--- src/rtl/mem_access_unit.sv ---
// MEM stage of the pipeline: drives a request/ack data memory port, stalls the
// pipeline while an access is outstanding and feeds the MEM/WB register.
`ifndef DSIZE
`define DSIZE 32
`endif
`ifndef ASIZE
`define ASIZE 5
`endif
`ifndef ISIZE
`define ISIZE 32
`endif

module mem_access_unit #(
   parameter int         DSIZE = `DSIZE,
   parameter int         ASIZE = `ASIZE,
   parameter int         ISIZE = `ISIZE,
   parameter logic [7:0] TMO   = 8'd255
) (
   input  logic             clk,
   input  logic             rst_n,
   input  logic [DSIZE-1:0] aluout_in,
   input  logic [DSIZE-1:0] rdata2_in,
   input  logic [ASIZE-1:0] waddr_in,
   input  logic             wen_in,
   input  logic             memread_in,
   input  logic             memwrite_in,
   input  logic             memtoreg_in,
   input  logic             jal_in,
   input  logic [ISIZE-1:0] PCOUT_in,
   output logic             stall,
   output logic             dmem_req,
   output logic             dmem_we,
   output logic [DSIZE-1:0] dmem_addr,
   output logic [DSIZE-1:0] dmem_wdata,
   input  logic [DSIZE-1:0] dmem_rdata,
   input  logic             dmem_ack,
   output logic [DSIZE-1:0] wb_data,
   output logic [ASIZE-1:0] wb_waddr,
   output logic             wb_wen,
   output logic             err
);

   typedef enum logic {IDLE = 1'b0, BUSY = 1'b1} state_t;

   state_t           state;
   logic [7:0]       cnt;
   logic             memop;
   logic             illegal;
   logic             timeout;
   logic             bubble;
   logic [DSIZE-1:0] wb_next;

   assign memop   = memread_in | memwrite_in;
   assign illegal = memread_in & memwrite_in;
   // cnt holds the number of BUSY cycles already spent, so the TMO-th BUSY cycle aborts
   assign timeout = (state == BUSY) && !dmem_ack && (cnt == TMO - 8'd1);

   always_comb begin
      stall  = 1'b0;
      bubble = 1'b0;
      if (rst_n) begin
         case (state)
            IDLE: begin
               if (illegal)    bubble = 1'b1;
               else if (memop) stall  = 1'b1;
            end
            BUSY: begin
               if (timeout)        bubble = 1'b1;
               else if (!dmem_ack) stall  = 1'b1;
            end
            default: ;
         endcase
      end
   end

   always_comb begin
      wb_next = aluout_in;
      if (jal_in)           wb_next = DSIZE'(PCOUT_in);
      else if (memtoreg_in) wb_next = dmem_rdata;
   end

   always_ff @(posedge clk or negedge rst_n) begin
      if (!rst_n) begin
         state      <= IDLE;
         cnt        <= '0;
         dmem_req   <= 1'b0;
         dmem_we    <= 1'b0;
         dmem_addr  <= '0;
         dmem_wdata <= '0;
         wb_data    <= '0;
         wb_waddr   <= '0;
         wb_wen     <= 1'b0;
         err        <= 1'b0;
      end else begin
         case (state)
            IDLE: begin
               if (illegal) begin
                  err <= 1'b1;
               end else if (memop) begin
                  dmem_req   <= 1'b1;
                  dmem_we    <= memwrite_in;
                  dmem_addr  <= aluout_in;
                  dmem_wdata <= rdata2_in;
                  cnt        <= '0;
                  state      <= BUSY;
               end
            end
            BUSY: begin
               if (dmem_ack) begin
                  dmem_req <= 1'b0;
                  state    <= IDLE;
               end else if (timeout) begin
                  dmem_req <= 1'b0;
                  err      <= 1'b1;
                  state    <= IDLE;
               end else begin
                  cnt <= cnt + 8'd1;
               end
            end
            default: state <= IDLE;
         endcase

         if (stall) begin
            wb_wen <= 1'b0;
         end else begin
            wb_waddr <= waddr_in;
            wb_data  <= wb_next;
            wb_wen   <= !bubble && wen_in && (waddr_in != '0);
         end
      end
   end

endmodule

--- config.mk ---
export PLATFORM = ihp-sg13g2
export DESIGN_NAME = mem_access_unit
export DESIGN_NICKNAME = d
export VERILOG_FILES = /design/src/rtl/mem_access_unit.sv
export SDC_FILE = /design/constraint.sdc
export NUM_CORES = 1
export LEC_CHECK = 0
export BUFFER_PORTS_ARGS = -buffer_cell sg13g2_buf_2
export CELL_PAD_IN_SITES_DETAIL_PLACEMENT = 1
export CELL_PAD_IN_SITES_GLOBAL_PLACEMENT = 1
export CORE_MARGIN = 22
export CORE_UTILIZATION = 43
export CTS_BUF_LIST = sg13g2_buf_8
export DETAILED_ROUTE_END_ITERATION = 16
export HOLD_SLACK_MARGIN = 0.03
export PLACE_DENSITY_LB_ADDON = 0.1
export SLEW_MARGIN = 20
export SYNTH_ARGS = -nofsm -noshare
export SYNTH_HDL_FRONTEND = slang
export SYNTH_SLANG_ARGS = --single-unit
--- constraint.sdc ---
create_clock -name clk -period 3.3 [get_ports clk]
set_input_delay 0.495 -clock clk [delete_from_list [all_inputs] [get_ports clk]]
set_output_delay 0.495 -clock clk [all_outputs]
set_load 0.02 [all_outputs]
Yosys cells after proc, flatten, opt, wreduce, memory -nomap -nowiden. Cells that the tools add are included.

Bits of input ports: 141. Word-level logic and storage cells: 64. Register bits: 114.

$add $sub $neg: 1. Bitwise logic cells: 4. Equality and inequality tests: 8. Reductions and logical operators: 11. Muxes and demuxes: 30.

Operators by type and width (number): $mux W32 (2); $mux W8 (4); $mux W1 (18); $pmux W8 S2 (1); $ne A2 B2 Y1 const B (5); $pmux W1 S2 (5); $reduce_and A3 Y1 (3); $add A8 B1 Y8 const B (1); $eq A8 B8 Y1 const B (1); $reduce_bool A5 Y1 (1); $logic_and A1 B1 Y1 (4); $reduce_and A4 Y1 (1); $ne A3 B2 Y1 const B (1); $logic_not A1 Y1 (2); $ne A2 B1 Y1 const B (1); $not A1 Y1 (2); $and A1 B1 Y1 (1); $or A1 B1 Y1 (1).

Logic depth before layout (Yosys ltp). Gate-level depths: netlist of run 1.

Word-level depth: 10. Gate-level depth with buffers: 9. Gate-level depth less buffers: 4.

Worst setup path after synthesis of run 1. OpenSTA, ideal clock, no wires.

Kind: input to output. Start point: input memread_in. End point: output stall. Buffers on the path: 4. Required time: 2.805 ns. Path slack: 1.647 ns. Arrival time: 1.158 ns. Cell stages on the path: 8. Path through: xor2_1 -> and2_1 -> buf_1 -> a22oi_1 -> buf_4 -> buf_16 -> buf_16 -> inv_1.

Cells in the longest elaborated chain, start to end: 5. Elaborated cells between the ends (all ways): 6. Classes of those cells: mux (4); bitwise (2).

RTL lines: start: declaration (RTL line 25) `input logic memread_in,`; $or A1 B1 Y1 (RTL line 53) `assign memop = memread_in | memwrite_in;`; $mux W1 (RTL line 65) `else if (memop) stall = 1'b1;`; $mux W1 * (RTL line 64) `if (illegal) bubble = 1'b1;`; $pmux W1 S2 * (RTL line 62) `case (state)`; $mux W1 * (RTL line 61) `if (rst_n) begin`; end: declaration (RTL line 30) `output logic stall,`.

Every way passes the cells marked *; elsewhere a longest branch is shown, timed or not.

Final worst setup path of run 1.
Start point: register cnt[7]. End point: output stall.

Cells in the longest elaborated chain, start to end: 5.

RTL lines: start: declaration (RTL line 46) `logic [7:0] cnt;`; start signal: assignment (RTL line 117) `cnt <= cnt + 8'd1;`; $eq A8 B8 Y1 (RTL line 56) `assign timeout = (state == BUSY) && !dmem_ack && (cnt == TMO - 8'd1);`; $logic_and A1 B1 Y1 (RTL line 56); $mux W1 (RTL line 68) `if (timeout) bubble = 1'b1;`; $pmux W1 S2 (RTL line 62); $mux W1 (RTL line 61).

Every way passes these cells.

==> flow_metrics.env, run 1 <==
export IMPL_postSynthNetCount=576
export IMPL_drv_fanout=1
export IMPL_totalNegativeSetupSlack_ps=0
export IMPL_grt_antenna_before_repair=0
export IMPL_firstDrtPassIters=4
export IMPL_detailed_place_hpwl_um=21300
export IMPL_rsz0062_at_grt="false"
export IMPL_hold_buffers=0
export IMPL_post_route_min_period_ps=2130
export IMPL_clk_insertion_delay_late_ps=300
export IMPL_tritoncts_num_buffers=49
export IMPL_initial_core_util_pct=43.5
export IMPL_globalRouteTotalUtil_pct=9.48
export IMPL_layout_commonest_cell="sg13g2_buf_2"
export IMPL_xor_xnor_portion_of_the_synthesized_cell_area_pct=0.608
export IMPL_run_status="finished, violations left"
export IMPL_path_class="reg -> out"
export IMPL_cts_reportedPaths_clkPinSlew_ps=20
export IMPL_grt_ovfl_total=0
export IMPL_fin_nets=897
export IMPL_fp_dieArea_sq_mm=0.0372
export IMPL_layout_common_cells="sg13g2_buf_2 (246), sg13g2_dfrbpq_1 (114), sg13g2_mux2_1 (96)"
export IMPL_cts_root_buffer_cell="sg13g2_buf_8"
export IMPL_ant_nets=0
export IMPL_fin_worst_skew_ps=5.99
export IMPL_max_slew_headroom_pct=83.2
export IMPL_syn_inst=435
export IMPL_timing_final_crit_share_pct=64.4
export IMPL_htree_num_levels=5
export IMPL_avgSynthCellArea_sq_um=21.9
export IMPL_cts_repair_resize_count=0
export IMPL_layout_cell_share_with_drive_strength_beyond_1_pct=39.6
export IMPL_critPathArrivalTime_ps=1630
export IMPL_synthesis_area_sq_mm=0.00954
export IMPL_critPathRequiredTime_ps=2800
export IMPL_endpoint_kind="primary output"
export IMPL_ys_flop_type="sg13g2_dfrbpq_1"
export IMPL_n_fill_cell=1388
export IMPL_die_height_um=193
export IMPL_clock_path_buffers=3
export IMPL_area_growth_syn_to_layout_pct=36.3
export IMPL_max_freq_mhz=471
export IMPL_max_capacitance_violation_count=0
export IMPL_finalWeightedCongestion=0.614
export IMPL_initialDrtViolationCount=144
export IMPL_transition_at_the_pin_with_the_smallest_max_transition_slack_ps=422
export IMPL_placement_rows=39
export IMPL_tritoncts="done"
export IMPL_tap_cells=0
export IMPL_die_x_um=193
export IMPL_timing_max_transition_violations_final=0
export IMPL_place_port_buffers=246
export IMPL_flip_flop_and_latch_count_after_synthesis=114
export IMPL_finalNonFillerCells=768
export IMPL_finalSetupViolCount=0
export IMPL_irDropWorstVdd_mv=4.47
export IMPL_pin_count=247
export IMPL_critical_path_startpoint_type="register"
export IMPL_wire_length_of_the_first_global_routing_pass_um=38400
export IMPL_routed_wire_length_per_instance_um=34.3
export IMPL_fin_util_pct=59.3
export IMPL_synth_mux_area_share_pct=19.9
export IMPL_numClockSinks=114
export IMPL_post_cts_setup_buffers=0
export IMPL_leakage_nw=590
export IMPL_synth_sequential_area_ratio_pct=58.5
export IMPL_placed_cells_incl_taps=705
export IMPL_synth_compound_gate_area_share_pct=7.43
export IMPL_final_hold_viol_count=0
export IMPL_totalWireLength_um=26400
export IMPL_viasPerCell=5.60
export IMPL_via_count=4299
export IMPL_drc=0
export IMPL_diodes=0
export IMPL_synth_comb_area_leader="multiplexers"
export IMPL_violated_checks="max-fanout violations"
export IMPL_core_area_sq_mm=0.0219
export IMPL_largest_net_degree_at_the_start_of_global_routing=17
export IMPL_netlist_cell_type_count=31
export IMPL_pwr_density_cell_mw_per_mm2=394
export IMPL_yosys_area_share_simple_pct=8.94
export IMPL_first_global_vias=4934
export IMPL_finalHoldWorstSlack_ps=307
export IMPL_worstPathMaxFanout=7
export IMPL_synth_warnings=1
export IMPL_worst_hold_path_type="reg -> reg"
-- kinds of logic (layout without fill, tap and decap cells) --
logic type | Yosys count | after routing
flops | 114 | 114
simple gates | 98 | 98
xor+xnor | 4 | 4
buf+inv | 38 | 371
mux | 104 | 104
compound gates | 77 | 77
-- sequential cells by signal, summed over array words and instances (netlist names) --
register and cells:
wb_wen 1, dmem_we 1, err 1, dmem_wdata 32, wb_waddr 5, cnt 8
wb_data 32, dmem_addr 32, state 1, dmem_req 1
-- final cells by class --
type	instances	area (sq um)	area share (%)
clock buffer	49	1160	8.89
sequential	114	5580	42.9
timing repair buffer	300	2620	20.2
multi-input combinational	283	3520	27.1
clock inverter	14	76.2	0.586
inverter	8	43.5	0.335
-- synth_stat cells, types with 2 or more instances --
cell type	count	area share, %
sg13g2_nand4_1	4	0.46
sg13g2_o21ai_1	37	3.5
sg13g2_a21oi_1	37	3.5
sg13g2_inv_1	8	0.46
sg13g2_nor2b_1	33	3.1
sg13g2_mux2_2	8	1.7
sg13g2_nor3_1	3	0.29
sg13g2_buf_2	8	0.76
sg13g2_xnor2_1	3	0.46
sg13g2_nand3_1	2	0.19
sg13g2_buf_8	2	0.49
sg13g2_dfrbpq_1	114	59
sg13g2_buf_1	15	1.1
sg13g2_nor2_1	6	0.46
sg13g2_mux2_1	96	18
sg13g2_nand3b_1	2	0.27
sg13g2_buf_16	3	1.4
sg13g2_nand2_1	35	2.7
sg13g2_buf_4	2	0.30
sg13g2_and2_1	6	0.57
-- per-layer routing --
| metal | vias up | track usage (%) | wire length, um |
|---|---|---|---|
| Metal1 | 2255 | - | - |
| Metal2 | 2008 | 22.7 | 13500 |
| Metal3 | 36 | 15.9 | 12700 |
| Metal4 | 0 | 0.0857 | 186 |
| Metal5 | - | 0 | 0 |
-- worst max-delay path, cell delays in order, from the launching register on --
cell and delay [ps]:
sg13g2_dfrbpq_1 210, sg13g2_and4_1 180, sg13g2_nand4_1 290, sg13g2_a22oi_1 450, sg13g2_inv_1 90, sg13g2_buf_2 120
-- power breakdown --
| group | switching (W) | internal [W] | total (W) |
|---|---|---|---|
| clock | 0.000515 | 0.00110 | 0.00161 |
| sequential | 0.000133 | 0.00235 | 0.00248 |
| combinational | 0.000536 | 0.000493 | 0.00103 |
| total | 0.00118 | 0.00394 | 0.00512 |
-- stage by stage --
stage	setup WS (ps)	total power (W)	area [sq um]
floorplan	1650	0.00307	9540
global route	985	0.00532	13000
CTS	1140	0.00516	13000
detailed placement	1160	0.00353	11800
global placement	1240	0.00351	11800
finish	1170	0.00512	13000
-- final timing paths --
check,start,end,slack (ps),cells after the start
worst max-delay path,cnt[7],stall,1170,5
worst min-delay path,err,err,310,2
worst max register to register,cnt[7],wb_data[1],1270,6
worst min register to register,err,err,310,2
max in group asynchronous,rst_n,wb_data[9],1900,5
min in group asynchronous,rst_n,wb_data[0],590,2
(Power assumes the default switching activity.)
==> run 2, diff against run 1 <==
--- a/config.mk
+++ b/config.mk
@@ -9,7 +9,7 @@
 export CELL_PAD_IN_SITES_DETAIL_PLACEMENT = 1
 export CELL_PAD_IN_SITES_GLOBAL_PLACEMENT = 1
 export CORE_MARGIN = 22
-export CORE_UTILIZATION = 43
+export CORE_UTILIZATION = 36
 export CTS_BUF_LIST = sg13g2_buf_8
 export DETAILED_ROUTE_END_ITERATION = 16
 export HOLD_SLACK_MARGIN = 0.03
==> constraint.sdc (replaced) <==
create_clock -name clk -period 1.9 [get_ports clk]
set_input_delay 0.285 -clock clk [delete_from_list [all_inputs] [get_ports clk]]
set_output_delay 0.285 -clock clk [all_outputs]
set_load 0.02 [all_outputs]
==> run 2 against run 1 <==
The flow still finishes with violations (max-fanout violations). Flip-flop and latch count unchanged. Hold slack got worse by 140 ps. Worst setup slack got worse by 960 ps. First-iteration DRC count increased by 1.4%. Critical path depth increased by 2. Largest cell class unchanged. Highest routed layer unchanged.
==> flow_metrics.env, run 2 (same netlist as run 1, synthesis figures left out) <==
export IMPL_worstPathMaxFanout=8
export IMPL_hold_buffers=0
export IMPL_ff_to_ff_start="cnt[7]"
export IMPL_placement_rows=42
export IMPL_numClockSinks=114
export IMPL_totalNegativeSetupSlack_ps=0
export IMPL_htree_num_levels=5
export IMPL_final_hold_viol_count=0
export IMPL_irDropWorstVdd_mv=6.03
export IMPL_finalSetupViolCount=0
export IMPL_largest_net_degree_at_the_start_of_global_routing=17
export IMPL_critical_path_startpoint="cnt[7]"
export IMPL_timing_critical_path_to="stall"
export IMPL_crit_reg2reg_capture="wb_data[1]"
export IMPL_detailed_place_hpwl_um=21800
export IMPL_rsz0062_at_grt="false"
export IMPL_post_cts_setup_buffers=0
export IMPL_clock_path_buffers=3
export IMPL_initialDrtViolationCount=146
export IMPL_tritoncts_num_buffers=49
export IMPL_wire_length_of_the_first_global_routing_pass_um=38400
export IMPL_viasPerCell=5.57
export IMPL_critical_path_startpoint_type="register"
export IMPL_routed_wire_length_per_instance_um=33.8
export IMPL_fp_dieArea_sq_mm=0.0428
export IMPL_tritoncts="done"
export IMPL_die_x_um=207
export IMPL_firstDrtPassIters=4
export IMPL_place_port_buffers=246
export IMPL_die_height_um=207
export IMPL_fin_worst_skew_ps=4.45
export IMPL_via_count=4329
export IMPL_path_class="reg -> out"
export IMPL_finalWeightedCongestion=0.621
export IMPL_ant_nets=0
export IMPL_grt_ovfl_total=0
export IMPL_timing_max_transition_violations_final=0
export IMPL_transition_at_the_pin_with_the_smallest_max_transition_slack_ps=246
export IMPL_max_slew_headroom_pct=90.2
export IMPL_violated_checks="max-fanout violations"
export IMPL_multi_input_area_sq_mm=0.00352
export IMPL_tap_cells=0
export IMPL_cts_repair_resize_count=0
export IMPL_endpoint_kind="primary output"
export IMPL_first_global_vias=5003
export IMPL_critPathArrivalTime_ps=1400
export IMPL_r2r_cells=7
export IMPL_drc=0
export IMPL_ff_latch_area_sq_mm=0.00558
export IMPL_worst_hold_path_type="in -> reg"
export IMPL_totalWireLength_um=26200
export IMPL_max_freq_mhz=594
export IMPL_grt_antenna_before_repair=0
export IMPL_fin_nets=906
export IMPL_timing_final_crit_share_pct=88.7
export IMPL_area_growth_syn_to_layout_pct=37.0
export IMPL_r2r_setup_slack_ps=370
export IMPL_initial_core_util_pct=36.9
export IMPL_layout_common_cells="sg13g2_buf_2 (249), sg13g2_dfrbpq_1 (114), sg13g2_mux2_1 (96)"
export IMPL_core_area_sq_mm=0.0258
export IMPL_layout_cell_share_with_drive_strength_beyond_1_pct=39.5
export IMPL_globalRouteTotalUtil_pct=8.20
export IMPL_largestRegisters="dmem_addr (32), dmem_wdata (32), wb_data (32)"
export IMPL_layout_commonest_cell="sg13g2_buf_2"
export IMPL_leakage_nw=829
export IMPL_finalNonFillerCells=777
export IMPL_placed_cells_incl_taps=714
export IMPL_clk_insertion_delay_late_ps=300
export IMPL_max_capacitance_violation_count=0
export IMPL_cts_root_buffer_cell="sg13g2_buf_8"
export IMPL_run_status="finished, violations left"
export IMPL_cts_reportedPaths_clkPinSlew_ps=20
export IMPL_critPathRequiredTime_ps=1620
export IMPL_post_route_min_period_ps=1680
export IMPL_diodes=0
export IMPL_pwr_density_cell_mw_per_mm2=679
export IMPL_drv_fanout=1
export IMPL_pin_count=247
export IMPL_n_fill_cell=1702
==> run 2: worst min-delay path by stage <==
stage | to | cells past startpoint | slack, ps | from
final | wb_wen | 3 | 170 | wen_in
after global routing | dmem_wdata[27] | 2 | 150 | rdata2_in[27]
after CTS | dmem_wdata[5] | 2 | 150 | rdata2_in[5]
after detailed placement | err | 2 | 300 | err
after global placement | dmem_req | 2 | 290 | dmem_req
after floorplan | cnt[2] | 2 | 310 | cnt[1]
==> run 2: cell type report <==
class	count	area share (%)
Sequential cell	114	42.7
Multi-Input combinational cell	283	26.9
Timing Repair Buffer	309	20.6
Clock buffer	49	8.84
Clock inverter	14	0.583
Inverter	8	0.333
==> run 2: power breakdown <==
part | switching (W) | total, W | internal [W]
Sequential | 0.000233 | 0.00431 | 0.00408
Clock | 0.000868 | 0.00277 | 0.00190
Combinational | 0.000926 | 0.00179 | 0.000862
==> run 2: worst max-delay path: stages, from the launching register on <==
cell and delay [ps]:
sg13g2_dfrbpq_1 210, sg13g2_and4_1 180, sg13g2_nand4_1 100, sg13g2_buf_1 150, sg13g2_a22oi_1 140, sg13g2_buf_2 170, sg13g2_inv_1 50, sg13g2_buf_2 100
==> run 2: per-stage QoR <==
step	cell area [sq um]	power [W]	utilization [%]	hold WS [ps]	setup slack [ps]
3_3_place_gp	11800	0.00612	45.8	293	352
2_1_floorplan	9540	0.00533	-	308	654
3_5_place_dp	11800	0.00616	45.8	301	319
5_1_grt	13100	0.00924	50.6	146	82.2
6_report	13100	0.00887	50.6	171	216
4_1_cts	13100	0.00895	50.6	153	189
==> run 2: routing by layer <==
metal | track usage (%) | vias to the layer above | wire length [um]
Metal5 | 0 | - | 0
Metal4 | 0.0940 | 0 | 210
Metal3 | 14.3 | 23 | 13000
Metal2 | 18.9 | 2019 | 13000
Metal1 | - | 2287 | -
==> run 3, diff against run 2 <==
--- a/config.mk
+++ b/config.mk
@@ -6,14 +6,14 @@
 export NUM_CORES = 1
 export LEC_CHECK = 0
 export BUFFER_PORTS_ARGS = -buffer_cell sg13g2_buf_2
-export CELL_PAD_IN_SITES_DETAIL_PLACEMENT = 1
-export CELL_PAD_IN_SITES_GLOBAL_PLACEMENT = 1
 export CORE_MARGIN = 22
-export CORE_UTILIZATION = 36
+export CORE_UTILIZATION = 45
 export CTS_BUF_LIST = sg13g2_buf_8
+export CTS_CLUSTER_DIAMETER = 200
 export DETAILED_ROUTE_END_ITERATION = 16
 export HOLD_SLACK_MARGIN = 0.03
-export PLACE_DENSITY_LB_ADDON = 0.1
+export PLACE_DENSITY = 0.79
+export SKIP_CTS_REPAIR_TIMING = 1
 export SLEW_MARGIN = 20
 export SYNTH_ARGS = -nofsm -noshare
 export SYNTH_HDL_FRONTEND = slang
==> run 3 against run 2 <==
The run still ends with max-fanout violations unresolved. Register-to-register slack better by 50 ps. Sequential power about the same. Non-clock buffer count down 1. Global-route usage up 0.78 points. Power down 0.30%. Flip-flop and latch count unchanged. Critical path type unchanged. Largest cell class unchanged. Largest power group unchanged. Highest routed layer unchanged.
==> flow_metrics.env, run 3 (same netlist as run 1, synthesis figures left out) <==
export IMPL_worst_hold_startpoint="rdata2_in[11]"
export IMPL_viasPerCell=5.59
export IMPL_worstPathMaxFanout=7
export IMPL_layout_common_cells="sg13g2_buf_2 (250), sg13g2_dfrbpq_1 (114), sg13g2_mux2_1 (96)"
export IMPL_violated_checks="max-fanout violations"
export IMPL_worst_hold_path_type="in -> reg"
export IMPL_routed_wire_length_per_instance_um=31.2
export IMPL_cts_root_buffer_cell="sg13g2_buf_8"
export IMPL_placed_cells_incl_taps=710
export IMPL_r2r_cells=7
export IMPL_tritoncts="done"
export IMPL_totalNegativeSetupSlack_ps=0
export IMPL_path_class="reg -> out"
export IMPL_endpoint_kind="primary output"
export IMPL_drt_metal2_wl_um=12400
export IMPL_run_status="finished, violations left"
export IMPL_initialDrtViolationCount=223
export IMPL_metal3_wirelength_um=11400
export IMPL_layout_commonest_cell="sg13g2_buf_2"
export IMPL_area_growth_syn_to_layout_pct=37.0
export IMPL_timing_max_transition_violations_final=0
export IMPL_cts_reportedPaths_clkPinSlew_ps=20
export IMPL_crit_reg2reg_capture="wb_data[0]"
export IMPL_leakage_nw=594
export IMPL_first_global_vias=4786
export IMPL_htree_num_levels=5
export IMPL_transition_at_the_pin_with_the_smallest_max_transition_slack_ps=237
export IMPL_placement_rows=38
export IMPL_drv_fanout=1
export IMPL_initial_core_util_pct=45.7
export IMPL_fin_nets=905
export IMPL_metal4_length_um=347
export IMPL_fp_dieArea_sq_mm=0.0360
export IMPL_max_freq_mhz=615
export IMPL_timing_final_crit_share_pct=85.6
export IMPL_rsz0062_at_grt="false"
export IMPL_finalWeightedCongestion=0.625
export IMPL_finalNonFillerCells=776
export IMPL_wire_length_of_the_first_global_routing_pass_um=35600
export IMPL_clock_path_buffers=3
export IMPL_diodes=0
export IMPL_max_capacitance_violation_count=0
export IMPL_max_slew_headroom_pct=90.5
export IMPL_fin_util_pct=62.6
export IMPL_final_hold_viol_count=0
export IMPL_fin_worst_skew_ps=6.47
export IMPL_r2r_setup_slack_ps=420
export IMPL_critical_path_startpoint_type="register"
export IMPL_detailed_place_hpwl_um=20000
export IMPL_post_route_min_period_ps=1630
export IMPL_fin_total_pwr_w=0.00885
export IMPL_finalSetupViolCount=0
export IMPL_globalRouteTotalUtil_pct=8.98
export IMPL_place_port_buffers=246
export IMPL_clk_insertion_delay_late_ps=300
export IMPL_largestRegisters="dmem_addr (32), dmem_wdata (32), wb_data (32)"
export IMPL_irDropWorstVdd_mv=7.02
export IMPL_grt_antenna_before_repair=0
export IMPL_min_to="dmem_wdata[11]"
export IMPL_ant_nets=0
export IMPL_grt_ovfl_total=0
export IMPL_min_path_cells=2
export IMPL_pwr_density_cell_mw_per_mm2=676
export IMPL_tritoncts_num_buffers=49
export IMPL_die_height_um=190
export IMPL_numClockSinks=114
export IMPL_ff_to_ff_start="cnt[2]"
export IMPL_drc=0
export IMPL_finalHoldWorstSlack_ps=183
export IMPL_critPathRequiredTime_ps=1620
export IMPL_firstDrtPassIters=4
export IMPL_pin_count=247
export IMPL_via_count=4337
export IMPL_core_area_sq_mm=0.0209
export IMPL_tap_cells=0
export IMPL_largest_net_degree_at_the_start_of_global_routing=17
export IMPL_die_x_um=190
export IMPL_totalWireLength_um=24200
export IMPL_critPathArrivalTime_ps=1340
export IMPL_layout_cell_share_with_drive_strength_beyond_1_pct=39.8
==> run 3: layout make-up <==
cell class | instances | area, sq um
inverters | 8 | 43.5
clock buffers | 49 | 1160
multi-input cells | 283 | 3520
repair buffers | 308 | 2700
clock inverters | 14 | 76.2
fillers | 1044 | 7810
flip-flops and latches | 114 | 5580
==> run 3: routing by layer <==
metal / vias to the layer above / global-route usage [%] / share of wire (%)
Metal1: 2280 / - / -
Metal2: 1987 / 21.4 / 51
Metal4: 0 / 0 / 1.4
Metal3: 70 / 15.2 / 47
Metal5: - / 0 / 0
==> run 3: worst max-delay path by stage <==
stage	startpoint	to	slack (ps)	cells after the start
2_1_floorplan	cnt[3]	stall	650	8
3_3_place_gp	memwrite_in	dmem_addr[23]	290	7
3_5_place_dp	memwrite_in	dmem_addr[29]	230	7
4_1_cts	cnt[7]	stall	110	6
5_1_grt	state	stall	120	6
6_report	cnt[2]	stall	270	7
==> run 3: where the power goes <==
part	internal, W	switching [W]
Clock	0.00190	0.000843
Combinational	0.000862	0.000920
Sequential	0.00408	0.000238
==> run 3: metrics by stage <==
stage | area, sq um | worst slack (ps)
after global placement | 11800 | 286
after global routing | 13100 | 125
final | 13100 | 274
after floorplan | 9540 | 654
after detailed placement | 11800 | 233
after CTS | 13000 | 108
==> run 3: worst max-delay path: stages, from the launching register on <==
cell             delay (ps)
sg13g2_dfrbpq_1         220
sg13g2_and2_1           130
sg13g2_nand4_1          130
sg13g2_buf_4            120
sg13g2_a22oi_1           90
sg13g2_buf_1            200
sg13g2_inv_1             60
sg13g2_buf_2            100
